<file path="config.mk">
export PLATFORM = ihp-sg13g2
export DESIGN_NAME = xbar_switch_alloc
export DESIGN_NICKNAME = d
export VERILOG_FILES = /design/src/rtl/noc_pkg.sv /design/src/rtl/rr_arb5.sv /design/src/rtl/xbar_switch_alloc.sv
export SDC_FILE = /design/constraint.sdc
export NUM_CORES = 1
export LEC_CHECK = 0
export BUFFER_PORTS_ARGS = -buffer_cell sg13g2_buf_2
export CAP_MARGIN = 0
export CORE_MARGIN = 20
export CORE_UTILIZATION = 45
export DETAILED_ROUTE_END_ITERATION = 8
export PLACE_DENSITY = 0.66
export SETUP_SLACK_MARGIN = 0.15
export SLEW_MARGIN = 20
export SYNTH_ARGS = -nofsm -noshare
export SYNTH_HDL_FRONTEND = slang
export SYNTH_SLANG_ARGS = --single-unit
</file>
<file path="constraint.sdc">
create_clock -name clk -period 2.57 [get_ports clk]
set_clock_uncertainty 0.15 [all_clocks]
set_input_delay 0.257 -clock clk [delete_from_list [all_inputs] [get_ports clk]]
set_output_delay 0.257 -clock clk [all_outputs]
set_load 0.01 [all_outputs]
</file>
<file path="src/rtl/noc_pkg.sv">
// Shared router definitions: port count, target codes, the credit-count type and target checking.
package noc_pkg;

    localparam int NPORT     = 5;
    localparam int TW        = 3;
    localparam int BUF_DEPTH = 4;
    localparam int CW        = 3;

    localparam logic [TW-1:0] TARG_N1 = 3'd1;
    localparam logic [TW-1:0] TARG_N2 = 3'd2;
    localparam logic [TW-1:0] TARG_N3 = 3'd3;
    localparam logic [TW-1:0] TARG_N4 = 3'd4;
    localparam logic [TW-1:0] TARG_N5 = 3'd5;

    typedef logic [CW-1:0] credit_t;
    typedef logic [2:0]    port_idx_t;

    function automatic logic is_valid_targ(input logic [TW-1:0] targ);
        return (targ >= TARG_N1) && (targ <= TARG_N5);
    endfunction

endpackage

</file>
<file path="src/rtl/rr_arb5.sv">
// Five-request round-robin arbiter: the first asserted request at or after ptr (wrapping) wins.
module rr_arb5
    import noc_pkg::*;
(
    input  logic [NPORT-1:0] req,
    input  port_idx_t        ptr,
    output logic [NPORT-1:0] gnt
);

    logic      found;
    int        idx;
    port_idx_t sel;

    always_comb begin
        gnt   = '0;
        found = 1'b0;
        idx   = 0;
        sel   = '0;
        for (int k = 0; k < NPORT; k++) begin
            idx = int'(ptr) + k;
            if (idx >= NPORT) idx = idx - NPORT;
            sel = port_idx_t'(idx);
            if (!found && req[sel]) begin
                gnt[sel] = 1'b1;
                found    = 1'b1;
            end
        end
    end

endmodule

</file>
<file path="src/rtl/xbar_switch_alloc.sv">
// Wormhole switch allocator for the 5x5 crossbar with per-output round-robin arbitration.
// Define XSA_CREDIT_EN to replace out_ready with per-output credit counters fed by credit_ret.
module xbar_switch_alloc
    import noc_pkg::*;
(
    input  logic                clk,
    input  logic                rst,
    input  logic [NPORT-1:0]    req_v,
    input  logic [NPORT*TW-1:0] req_targ,
    input  logic [NPORT-1:0]    req_tail,
`ifdef XSA_CREDIT_EN
    input  logic [NPORT-1:0]    credit_ret,
`else
    input  logic [NPORT-1:0]    out_ready,
`endif
    output logic [NPORT-1:0]    cb_ctrl,
    output logic [NPORT-1:0]    out_busy,
    output logic [NPORT-1:0]    err_targ
);

    logic [NPORT-1:0] can_acc;
    logic [NPORT-1:0] lock_q, lock_d;
    logic [NPORT-1:0] err_q, err_d;
    port_idx_t        owner_q [NPORT];
    port_idx_t        owner_d [NPORT];
    port_idx_t        ptr_q   [NPORT];
    port_idx_t        ptr_d   [NPORT];
    logic [NPORT-1:0] arb_req [NPORT];
    logic [NPORT-1:0] arb_gnt [NPORT];
    logic [NPORT-1:0] gnt_all;

`ifdef XSA_CREDIT_EN
    credit_t cred_q [NPORT];
    credit_t cred_d [NPORT];

    always_comb begin
        for (int j = 0; j < NPORT; j++) can_acc[j] = (cred_q[j] != '0);
    end
`else
    assign can_acc = out_ready;
`endif

    // While an output is locked only its owner may compete, so the arbiter simply passes it through.
    always_comb begin
        for (int j = 0; j < NPORT; j++) begin
            arb_req[j] = '0;
            for (int i = 0; i < NPORT; i++) begin
                if (req_v[i] && (req_targ[i*TW +: TW] == TW'(j + 1)) && can_acc[j] &&
                    (!lock_q[j] || (owner_q[j] == port_idx_t'(i))))
                    arb_req[j][i] = 1'b1;
            end
        end
    end

    for (genvar g = 0; g < NPORT; g++) begin : g_arb
        rr_arb5 u_arb (
            .req (arb_req[g]),
            .ptr (ptr_q[g]),
            .gnt (arb_gnt[g])
        );
    end

    always_comb begin
        gnt_all = '0;
        for (int j = 0; j < NPORT; j++) gnt_all = gnt_all | arb_gnt[j];
    end

    assign cb_ctrl  = rst ? gnt_all : '0;
    assign out_busy = lock_q;
    assign err_targ = err_q;

    always_comb begin
        lock_d  = lock_q;
        owner_d = owner_q;
        ptr_d   = ptr_q;
        for (int i = 0; i < NPORT; i++)
            err_d[i] = req_v[i] && !is_valid_targ(req_targ[i*TW +: TW]);
        for (int j = 0; j < NPORT; j++) begin
            for (int i = 0; i < NPORT; i++) begin
                if (arb_gnt[j][i]) begin
                    if (req_tail[i]) begin
                        lock_d[j] = 1'b0;
                        ptr_d[j]  = (i == NPORT - 1) ? '0 : port_idx_t'(i + 1);
                    end else begin
                        lock_d[j]  = 1'b1;
                        owner_d[j] = port_idx_t'(i);
                    end
                end
            end
        end
    end

`ifdef XSA_CREDIT_EN
    // A grant and a return in the same cycle cancel; returns saturate at the buffer depth.
    always_comb begin
        for (int j = 0; j < NPORT; j++) begin
            cred_d[j] = cred_q[j];
            if ((|arb_gnt[j]) && !credit_ret[j])
                cred_d[j] = cred_q[j] - credit_t'(1);
            else if (!(|arb_gnt[j]) && credit_ret[j] && (cred_q[j] != credit_t'(BUF_DEPTH)))
                cred_d[j] = cred_q[j] + credit_t'(1);
        end
    end

    always_ff @(posedge clk or negedge rst) begin
        if (!rst) begin
            for (int j = 0; j < NPORT; j++) cred_q[j] <= credit_t'(BUF_DEPTH);
        end else begin
            cred_q <= cred_d;
        end
    end
`endif

    always_ff @(posedge clk or negedge rst) begin
        if (!rst) begin
            lock_q <= '0;
            err_q  <= '0;
            for (int j = 0; j < NPORT; j++) begin
                owner_q[j] <= '0;
                ptr_q[j]   <= '0;
            end
        end else begin
            lock_q  <= lock_d;
            err_q   <= err_d;
            owner_q <= owner_d;
            ptr_q   <= ptr_d;
        end
    end

endmodule

</file>
==> results of run 1 <==
-- cell type report --
type	instances	area [sq um]	share of cell area [%]
Clock buffer	9	212	1.39
Timing Repair Buffer	397	3310	21.7
Sequential cell	40	1990	13.1
Inverter	39	223	1.46
Multi-Input combinational cell	934	9530	62.4
-- flip-flops by register name, indices dropped and copies added, names as in the netlist --
signal / cells
err_targ: 5
out_busy: 5
owner_q: 15
ptr_q: 15
-- power breakdown --
group | internal, uW | switching [uW]
Sequential | 1240 | 243
Combinational | 1920 | 2590
Clock | 257 | 176
Total | 3420 | 3010
-- stage by stage --
stage / setup slack (ns) / instance area [sq um]
CTS: 0.117 / 14300
detailed placement: -0.0294 / 13000
floorplan: 0.288 / 12300
global placement: -0.0222 / 13000
global route: -0.112 / 15300
finish: 0.00526 / 15300
-- metal layers --
layer   track usage, %  up-vias
Metal1               -     4652
Metal2            28.8     4600
Metal3            17.7      913
Metal4            1.35       33
Metal5               0        -
-- cell families (layout without fill, tap and decap cells) --
logic type / after synthesis / in the layout / share of synthesized area, %
xor gates and xnor gates: 6 / 6 / 0.707
muxes: 14 / 14 / 2.06
buffers and inverters: 150 / 445 / 10.0
AOI/OAI and AO/OA: 250 / 250 / 21.0
and+or+nand+nor: 664 / 664 / 50.3
DFF: 40 / 40 / 15.9
-- final timing paths --
check | startpoint | to | slack, ns | cells after the start
setup / recovery | owner_q[11]$_DFF_PN0_ | cb_ctrl[3] | 0.005 | 15
hold / removal | req_v[0] | err_targ[0]$_DFF_PN0_ | 0.12 | 2
setup reg to reg | owner_q[2]$_DFF_PN0_ | owner_q[2]$_DFF_PN0_ | 0.07 | 17
hold reg to reg | ptr_q[4]$_DFF_PN0_ | ptr_q[4]$_DFF_PN0_ | 0.16 | 2
max in group asynchronous | rst | ptr_q[4]$_DFF_PN0_ | 1.46 | 3
min in group asynchronous | rst | ptr_q[1]$_DFF_PN0_ | 0.17 | 1
-- cell usage in the layout, fill, tap and decap left out, drive strengths merged, types with 40 or more instances in the layout --
master  netlist  layout
nor2        112     112
nand3        66      66
o21ai        75      75
dfrbpq       40      40
a21oi        76      76
nand4        46      46
buf         111     406
a22oi        49      49
nor3         57      57
nand2       100     100
nor4         47      47
nand2b       72      72
and2         47      47
-- what timing repair did --
| action | CTS | global route |
|---|---|---|
| gates resized for setup | 57 | 82 |
| hold buffers | 0 | 0 |
| setup buffers | 95 | 83 |
| gates cloned | 0 | 0 |
| setup endpoints to repair | 8 | 35 |
| pin swaps | 59 | 93 |
==> metrics.md, run 1 <==
| Metric | Value |
|---|---|
| Fin crit period | `2.56 ns` |
| PortBufs | `46` |
| Worst Path Max Fanout | `5` |
| FP Rows | `43` |
| HPWL Detailed | `29300 um` |
| Worst setup EP type | `output port` |
| Max-capacitance violation count | `0` |
| Synth area leader | `dfrbpq_1` |
| Dominant cells by area after synthesis | `dfrbpq_1 16%, nor2_1 6.5%, a21oi_1 5.6%, nand2_1 5.5%, o21ai_1 5.5%` |
| Syn Nets | `1156` |
| Synthesized area per cell | `11.0 sq um` |
| Cell count after placement | `1232` |
| CORE AREA | `26800 sq um` |
| Cells after Synth | `1124` |
| Finished Layout Cells | `1419` |
| Total Power | `6430 uW` |
| Clock Path Buffers | `2` |
| RD Place Congestion | `0.552` |
| Distinct cells, synth | `37` |
| 1st-pass router iterations | `5` |
| Die Span Y | `205 um` |
| DR DRC count | `0` |
| # fillers | `1594` |
| Initial DRC Count | `1134` |
| Worst Path Arrival | `2.16 ns` |
| Critical Path RT | `2.16 ns` |
| Synth cell count leaders | `111 x nor2_1, 94 x nand2_1, 76 x a21oi_1, 75 x o21ai_1, 67 x nand2b_1` |
| Antenna violation net count after detailed routing | `0` |
| Vias | `10198` |
| Cells along the critical path | `or2_2, o21ai_1, buf_1, and3_1, a221oi_1, a21oi_1, a221oi_1, buf_2, nand3_1, nand4_1, buf_2, nor2_2, nand4_1, and2_1, buf_2` |
| Max IR drop VDD | `6470 uV` |
| Routed WL | `39600 um` |
| Root Driver | `buf_8` |
| Area Growth Syn to Fin | `23.9%` |
| Wirelength per Cell | `27.9 um` |
| Register area share after synthesis | `15.9%` |
| RSZ-0062 raised after global routing | `yes` |
| IO Pins | `47` |
| Synthesis Warnings | `1` |
| Final #Nets | `1453` |
| Hold Slack | `0.116 ns` |
| Fraction of layout cells with a size suffix above 1 | `17.6%` |
| Vias in the first global route | `8931` |
| Count leader, synth | `nor2_1` |
| Status | `finished, final reports clean` |
| CP Buf/Inv Count | `4` |
| Antenna Diode Count | `0` |
| Setup tns final | `0 ns` |
| Top FF cell, synth | `dfrbpq_1` |
| Static Leak | `0.793 uW` |
| Part of the cycle the worst path needs | `99.8%` |
| Fmax | `0.390 GHz` |
| FF+latch count, synth | `40` |
| Crit path max-delay cell type | `dfrbpq_2` |
| Initial antenna violation count | `0` |
| Clk sinks | `40` |
| Largest net degree at the start of global routing | `9` |
| # setup viols final | `0` |
| First-pass GRT wire length | `57600 um` |
| Worst-Margin Slew | `0.376 ns` |
| Max-slew violations | `0` |
| CTS tree | `built` |
| CTS HTree Levels | `3` |
| Fin. Hold Viols | `0` |
| Cell mode on critical path | `buf_2` |
| Area of the die | `42200 sq um` |
| Critical Path Max Stage Delay | `0.20 ns` |
| Initial Util | `45.9%` |
| Worst setup SP type | `register` |
| DR WL Metal4 | `5370 um` |
| Clock transition at path regs | `0.03 ns` |
| Wl on Metal2 | `17700 um` |
| Vias per cell | `7.19` |
| Hold Path Class | `in -> reg` |
| Highest metal layer with signal wires | `Metal5` |
| Congestion Overflow GR | `0` |
| Tapcell count | `0` |
| Chip width | `205 um` |
| Post-synthesis cell area | `12300 sq um` |
| CP top delay family | `simple AND/OR/NAND/NOR gates` |
| PD cells | `421 nW/um^2` |
| CTS buffer count | `9` |
| Total global-route track usage | `11.6%` |
| Pins over their fanout limit | `0` |
| Slew headroom | `85.0%` |
| Metal3 routed WL | `16400 um` |
| Area share of the largest cell type after synthesis | `15.9%` |
| Post-Route Utilization | `56.9%` |
| Worst-Skew Late Latency | `0.18 ns` |
| Crit Path Class | `reg -> out` |
Note: power is estimated with default switching activity, not from simulation.
==> run 2, diff against run 1 <==
Settings changed: REMOVE_ABC_BUFFERS from default to 1.
==> run 2 against run 1 <==
Clock-buffer cell count unchanged. Largest power group unchanged. Highest routed layer unchanged. Routed wire length down 3.0%. Combinational power is 2% lower. Total power fell by 1.8%. Utilization fell by 1.3 points.
==> metrics.md, run 2 (same netlist as run 1, synthesis figures left out) <==
| Metric | Value |
|---|---|
| Hold Path Class | `in -> reg` |
| Crit Path Class | `reg -> out` |
| Most frequent cells in the layout | `242 x buf_1, 99 x nor2_1, 98 x buf_2` |
| Max IR drop VDD | `10500 uV (+63%)` |
| Initial antenna violation count | `0 (unchanged)` |
| Root Driver | `buf_8` |
| Cell mode on critical path | `buf_1` |
| Metal3 routed WL | `16800 um (+2.4%)` |
| Fin crit period | `2.57 ns (+0.00340 ns)` |
| CP startpoint | `ptr_q[10]$_DFF_PN0_` |
| Routed WL | `38500 um (-3.0%)` |
| DR DRC count | `0 (unchanged)` |
| Fraction of layout cells with a size suffix above 1 | `16.4% (-1.2 points)` |
| Multi-input gate area | `9460 sq um (-0.70%)` |
| 1st-pass router iterations | `5 (unchanged)` |
| R2R setup slack | `0.16 ns (+0.09 ns)` |
| Wirelength per Cell | `27.8 um (-0.39%)` |
| Tapcell count | `0 (unchanged)` |
| Wl on Metal2 | `16700 um (-5.5%)` |
| Final #Nets | `1416 (-2.5%)` |
| Antenna Diode Count | `0 (unchanged)` |
| Initial Util | `45.9% (unchanged)` |
| PortBufs | `46 (unchanged)` |
| RSZ-0062 raised after global routing | `yes` |
| Most common cell after layout, fill and taps aside | `buf_1` |
| FP Rows | `43 (unchanged)` |
| Chip width | `205 um (unchanged)` |
| RD Place Congestion | `0.590 (+6.8%)` |
| CTS HTree Levels | `3 (unchanged)` |
| CORE AREA | `26800 sq um (unchanged)` |
| Worst Path Max Fanout | `6 (+1)` |
| CTS tree | `built` |
| Max-capacitance violation count | `0 (unchanged)` |
| Part of the cycle the worst path needs | `99.9% (+0.13 points)` |
| Worst Path Arrival | `2.16 ns (about the same)` |
| Initial DRC Count | `976 (-14%)` |
| Hold Slack | `0.115 ns (-0.00102 ns)` |
| Area Growth Syn to Fin | `21.0%` |
| Total global-route track usage | `11.5% (-0.088 points)` |
| Register area | `1990 sq um (-0.18%)` |
| CTS buffer count | `9 (unchanged)` |
| Worst-Margin Slew | `0.378 ns (+0.00142 ns)` |
| Max-slew violations | `0 (unchanged)` |
| Worst setup EP type | `output port` |
| Critical R2R Capture | `ptr_q[11]$_DFF_PN0_` |
| HPWL Detailed | `29500 um (+0.71%)` |
| Reg2Reg Launch Point | `owner_q[11]$_DFF_PN0_` |
| Die Span Y | `205 um (unchanged)` |
| Clk sinks | `40 (unchanged)` |
| Critical Path Max Stage Delay | `0.28 ns (+0.08 ns)` |
| FF-to-FF path depth | `17 (unchanged)` |
| Antenna violation net count after detailed routing | `0 (unchanged)` |
| IO Pins | `47 (unchanged)` |
| Vias in the first global route | `8937 (+0.067%)` |
| DR WL Metal4 | `4680 um (-13%)` |
| Static Leak | `0.805 uW (+1.5%)` |
| Hold-fix buffers, CTS | `0 (unchanged)` |
| Status | `finished, final reports clean` |
| CP endpoint | `cb_ctrl[1]` |
| First-pass GRT wire length | `56600 um (-1.8%)` |
| Slew headroom | `84.9% (about the same)` |
| Crit path max-delay cell type | `a221oi_1` |
| Fin. Hold Viols | `0 (unchanged)` |
| Worst setup SP type | `register` |
| Vias | `9896 (-3.0%)` |
| Clock Path Buffers | `2 (unchanged)` |
| CP Buf/Inv Count | `5 (+1)` |
| Worst-Skew Late Latency | `0.19 ns (about the same)` |
| Largest net degree at the start of global routing | `9 (unchanged)` |
| Congestion Overflow GR | `0 (unchanged)` |
| Critical path depth | `14 (-1)` |
| Pins over their fanout limit | `0 (unchanged)` |
| Cells along the critical path | `buf_8, buf_1, nor3_1, a22oi_1, nor2_2, or3_1, a221oi_1, buf_1, nand2_2, o21ai_1, inv_2, and4_1, a21oi_2, buf_2` |
| Critical Path RT | `2.16 ns (about the same)` |
| CP top delay family | `compound AO/OA/AOI/OAI gates` |
| # setup viols final | `0 (unchanged)` |
| Fmax | `0.389 GHz (-0.13%)` |
| Post-Route Utilization | `55.5% (-1.3 points)` |
| Top flop regs | `owner_q x15, ptr_q x15` |
| Vias per cell | `7.16 (-0.36%)` |
| # fillers | `1645 (+3.2%)` |
| PD cells | `424 nW/um^2 (+0.59%)` |
| Area of the die | `42200 sq um (unchanged)` |
| Clock transition at path regs | `0.03 ns (about the same)` |
[run 2: how the worst min path moves through the flow]
stage	from	to	slack [ns]	cells after the start
5_1_grt	req_v[1]	err_targ[1]$_DFF_PN0_	0.1	2
6_report	req_v[1]	err_targ[1]$_DFF_PN0_	0.12	2
4_1_cts	req_v[1]	err_targ[1]$_DFF_PN0_	0.11	2
3_5_place_dp	owner_q[14]$_DFF_PN0_	owner_q[14]$_DFF_PN0_	0.18	1
2_1_floorplan	owner_q[13]$_DFF_PN0_	owner_q[13]$_DFF_PN0_	0.14	2
3_3_place_gp	owner_q[14]$_DFF_PN0_	owner_q[14]$_DFF_PN0_	0.17	1
[run 2: final cells by class]
| type | count | share of cell area (%) |
|---|---|---|
| inverter | 39 | 1.45 |
| sequential | 40 | 13.3 |
| timing repair buffer | 360 | 20.3 |
| multi-input combinational | 934 | 63.5 |
| clock buffer | 9 | 1.42 |
[run 2: routing by layer]
| metal | share of wire (%) | global-route usage, % | vias up |
|---|---|---|---|
| Metal5 | 0.70 | 0.0581 | - |
| Metal4 | 12 | 1.36 | 51 |
| Metal3 | 44 | 18.3 | 766 |
| Metal2 | 44 | 27.6 | 4499 |
| Metal1 | - | - | 4580 |
[run 2: where the power goes]
part	switching, uW	internal, uW
sequential	216	1240
clock	177	257
combinational	2540	1880
[run 2: what timing repair did]
action                     4_1_cts  5_1_grt
setup endpoints to repair        6       34
setup buffers                   59       60
pin swaps                       40       57
gates resized for setup         40       68
[run 2: metrics by stage]
stage | setup slack [ns] | cell area, sq um | TNS (ns) | power, uW | std cells
2_1_floorplan | -0.0448 | 11300 | -0.0448 | 3700 | 1013
3_3_place_gp | 0.0508 | 13200 | 0 | 5020 | 1254
3_5_place_dp | -0.0407 | 13200 | -0.0407 | 5030 | 1254
4_1_cts | 0.0624 | 14100 | 0 | 5800 | 1322
5_1_grt | -0.103 | 14900 | -0.403 | 6730 | 1382
6_report | 0.00185 | 14900 | 0 | 6320 | 1382
[run 2: worst register-to-register path: stages, from the launching register on]
cell and delay, ns:
dfrbpq_2 0.19, buf_1 0.07, nor2b_1 0.09, a21oi_2 0.09, buf_1 0.10, nor3_1 0.20
a221oi_1 0.14, a21oi_1 0.10, a221oi_1 0.14, buf_1 0.11, buf_1 0.06, o21ai_1 0.05
nand4_1 0.19, buf_8 0.13, buf_1 0.11, a22oi_1 0.13, nand3_1 0.13, a21oi_2 0.08
==> run 3, diff against run 2 <==
Settings changed: ABC_AREA from default to 1, PLACE_DENSITY 0.66 to 0.67.
==> run 3 against run 2 <==
Flip-flop and latch count is the same. Critical path depth up 3. Utilization fell by 4.3 points. Hold slack got worse by 0.0015 ns. Non-clock buffer count fell by 210. Cell count shrank 7.6%. Largest cell class unchanged. Synthesized cell count increased by 2.2%.
==> metrics.md, run 3 <==
| Metric | Value |
|---|---|
| Status | `finished, final reports clean` |
| Worst-Margin Slew | `0.294 ns (-0.0836 ns)` |
| Finished Layout Cells | `1277 (-7.6%)` |
| Top flop regs | `owner_q x15, ptr_q x15` |
| Post-route cell area | `12700 sq um (-15%)` |
| Initial antenna violation count | `0 (unchanged)` |
| Most frequent cells in the layout | `274 x nand2_1, 179 x nand3_1, 149 x nor2_1` |
| PortBufs | `46 (unchanged)` |
| Synth area leader | `nand2_1` |
| Max-slew violations | `0 (unchanged)` |
| FP Rows | `41 (-4.7%)` |
| Area share of the largest cell type after synthesis | `18.4% (+2.5 points)` |
| HPWL Detailed | `22200 um (-25%)` |
| Hold-fix buffers, CTS | `0 (unchanged)` |
| Setup tns final | `0 ns (unchanged)` |
| Max-capacitance violation count | `0 (unchanged)` |
| Cell count after placement | `1188 (-5.3%)` |
| RSZ-0062 raised after global routing | `yes` |
| Initial Util | `46.5% (+0.61 points)` |
| IO Pins | `47 (unchanged)` |
| CORE AREA | `24700 sq um (-8.0%)` |
| Compound-Gate Fraction of Synth Area | `6.93% (-14 points)` |
| Register area share after synthesis | `17.1% (+1.1 points)` |
| Dominant cells by area after synthesis | `nand2_1 18%, dfrbpq_1 17%, nand3_1 14%, nor2_1 10%, inv_1 5.0%` |
| CTS buffer count | `9 (unchanged)` |
| Final #Nets | `1311 (-7.4%)` |
| Worst-Skew Late Latency | `0.18 ns (about the same)` |
| Slew headroom | `88.3% (+3.3 points)` |
| Routed WL | `28000 um (-27%)` |
| Worst Path Arrival | `1.91 ns (-0.25 ns)` |
| XOR/XNOR Fraction of Synth Area | `0.505% (-0.20 points)` |
| Most common cell after layout, fill and taps aside | `nand2_1` |
| Crit Path Class | `reg -> out` |
| # fillers | `1621 (-1.5%)` |
| Synth cell count leaders | `292 x nand2_1, 179 x nand3_1, 163 x nor2_1, 106 x inv_1, 52 x nand2_2` |
| Clock Path Buffers | `2 (unchanged)` |
| First-pass GRT wire length | `41500 um (-27%)` |
| Critical Path RT | `2.16 ns (about the same)` |
| 1st-pass router iterations | `5 (unchanged)` |
| Main combinational cell family by area after synthesis | `simple AND/OR/NAND/NOR gates` |
| Pins over their fanout limit | `0 (unchanged)` |
| CTS tree | `built` |
| Vias | `7661 (-23%)` |
| Multiplexer share of the synthesized area | `0% (-2.1 points)` |
| Count leader, synth | `nand2_1` |
| Area Growth Syn to Fin | `10.2%` |
| Top FF cell, synth | `dfrbpq_1` |
| # setup viols final | `0 (unchanged)` |
| Total global-route track usage | `8.81% (-2.7 points)` |
| Worst Path Max Fanout | `6 (unchanged)` |
| Area of the die | `39900 sq um (-5.5%)` |
| Tapcell count | `0 (unchanged)` |
| Part of the cycle the worst path needs | `90.1% (-9.8 points)` |
| Initial DRC Count | `509 (-48%)` |
| Clk sinks | `40 (unchanged)` |
| Fin. Hold Viols | `0 (unchanged)` |
| Distinct cells, synth | `31 (-16%)` |
| Wirelength per Cell | `21.9 um (-21%)` |
| Synthesized area per cell | `10.0 sq um (-8.8%)` |
| Hold Path Class | `in -> reg` |
| Cells after Synth | `1149 (+2.2%)` |
| Vias per cell | `6.00 (-16%)` |
| Synthesis Warnings | `1 (unchanged)` |
| Largest net degree at the start of global routing | `9 (unchanged)` |
| Chip width | `200 um (-2.8%)` |
| FF+latch count, synth | `40 (unchanged)` |
| RD Place Congestion | `0.498 (-16%)` |
| Root Driver | `buf_8` |
| Post-DP Area | `11600 sq um (-13%)` |
| Fin crit period | `2.32 ns (-0.252 ns)` |
| Antenna Diode Count | `0 (unchanged)` |
| Worst setup EP type | `output port` |
| Post-synthesis cell area | `11500 sq um (-6.7%)` |
| DR DRC count | `0 (unchanged)` |
| Fraction of layout cells with a size suffix above 1 | `23.1% (+6.7 points)` |
| Congestion Overflow GR | `0 (unchanged)` |
| Worst setup SP type | `register` |
| Vias in the first global route | `7149 (-20%)` |
| Fmax | `0.432 GHz (+11%)` |
| Clock transition at path regs | `0.03 ns (about the same)` |
| Simple-gate share of the synthesized area | `63.8% (+14 points)` |
| Die Span Y | `200 um (-2.8%)` |
| Antenna violation net count after detailed routing | `0 (unchanged)` |
| CTS HTree Levels | `3 (unchanged)` |
## run 3: critical path, stage by stage, from the launching register on
cell and delay [ns]:
dfrbpq_2 0.23, inv_4 0.05, nor2_2 0.10, nor2_2 0.09, nand2_2 0.06, inv_2 0.06, o21ai_1 0.12, nand3_1 0.11
nand3_1 0.10, nor2_1 0.07, nor2b_2 0.10, nand2_1 0.04, nand3_1 0.17, inv_2 0.09, nand3_1 0.10, nor3_2 0.12
nor2_2 0.04, buf_2 0.09
## run 3: timing repair
| item | 4_1_cts | 5_1_grt |
|---|---|---|
| setup buffers | 2 | 78 |
| gates resized for setup | 1 | 67 |
| pin swaps | 2 | 46 |
| setup endpoints to repair | 4 | 6 |
## run 3: kinds of logic (layout without fill, tap and decap cells)
group                  after synthesis  in the layout
XOR/XNOR                             4              4
AO/OA/AOI/OAI                       83             83
flip-flops                          40             40
buffers and inverters              165            293
AND/OR/NAND/NOR                    857            857
## run 3: final cells by class
type	count	area [sq um]	area share (%)
repair buffers	150	1240	9.76
clock buffers	9	212	1.68
inverters	134	826	6.52
flip-flops and latches	40	1980	15.7
multi-input cells	944	8400	66.4
## run 3: through the flow
stage | hold WS [ns] | util (%) | setup slack (ns)
2_1_floorplan | 0.132 | - | 0.737
3_3_place_gp | 0.149 | 46.8 | 0.214
3_5_place_dp | 0.154 | 46.8 | 0.182
4_1_cts | 0.0976 | 47.7 | 0.152
5_1_grt | 0.102 | 51.2 | 0.0934
6_report | 0.114 | 51.2 | 0.254
## run 3: path summary, 6_finish.rpt
path / startpoint / end / slack [ns] / cells past startpoint
max in group asynchronous: rst / ptr_q[0]$_DFF_PN0_ / 1.50 / 3
worst max-delay path: ptr_q[3]$_DFF_PN0_ / cb_ctrl[4] / 0.25 / 17
worst min-delay path: req_v[3] / err_targ[3]$_DFF_PN0_ / 0.11 / 3
worst min register to register: owner_q[8]$_DFF_PN0_ / owner_q[8]$_DFF_PN0_ / 0.17 / 2
worst max register to register: ptr_q[8]$_DFF_PN0_ / out_busy[2]$_DFFE_PN0P_ / 0.40 / 21
min in group asynchronous: rst / ptr_q[3]$_DFF_PN0_ / 0.21 / 1
## run 3: routing by layer
metal   global-route usage, %  wire length [um]
Metal4                 0.0674              1150
Metal3                   15.8             13200
Metal5                      0                60
Metal2                   19.7             13600
Power of run 3 is left out: the tool's default activity adds up to more than one toggle a clock period on the data nets, which glitch-free logic cannot reach.
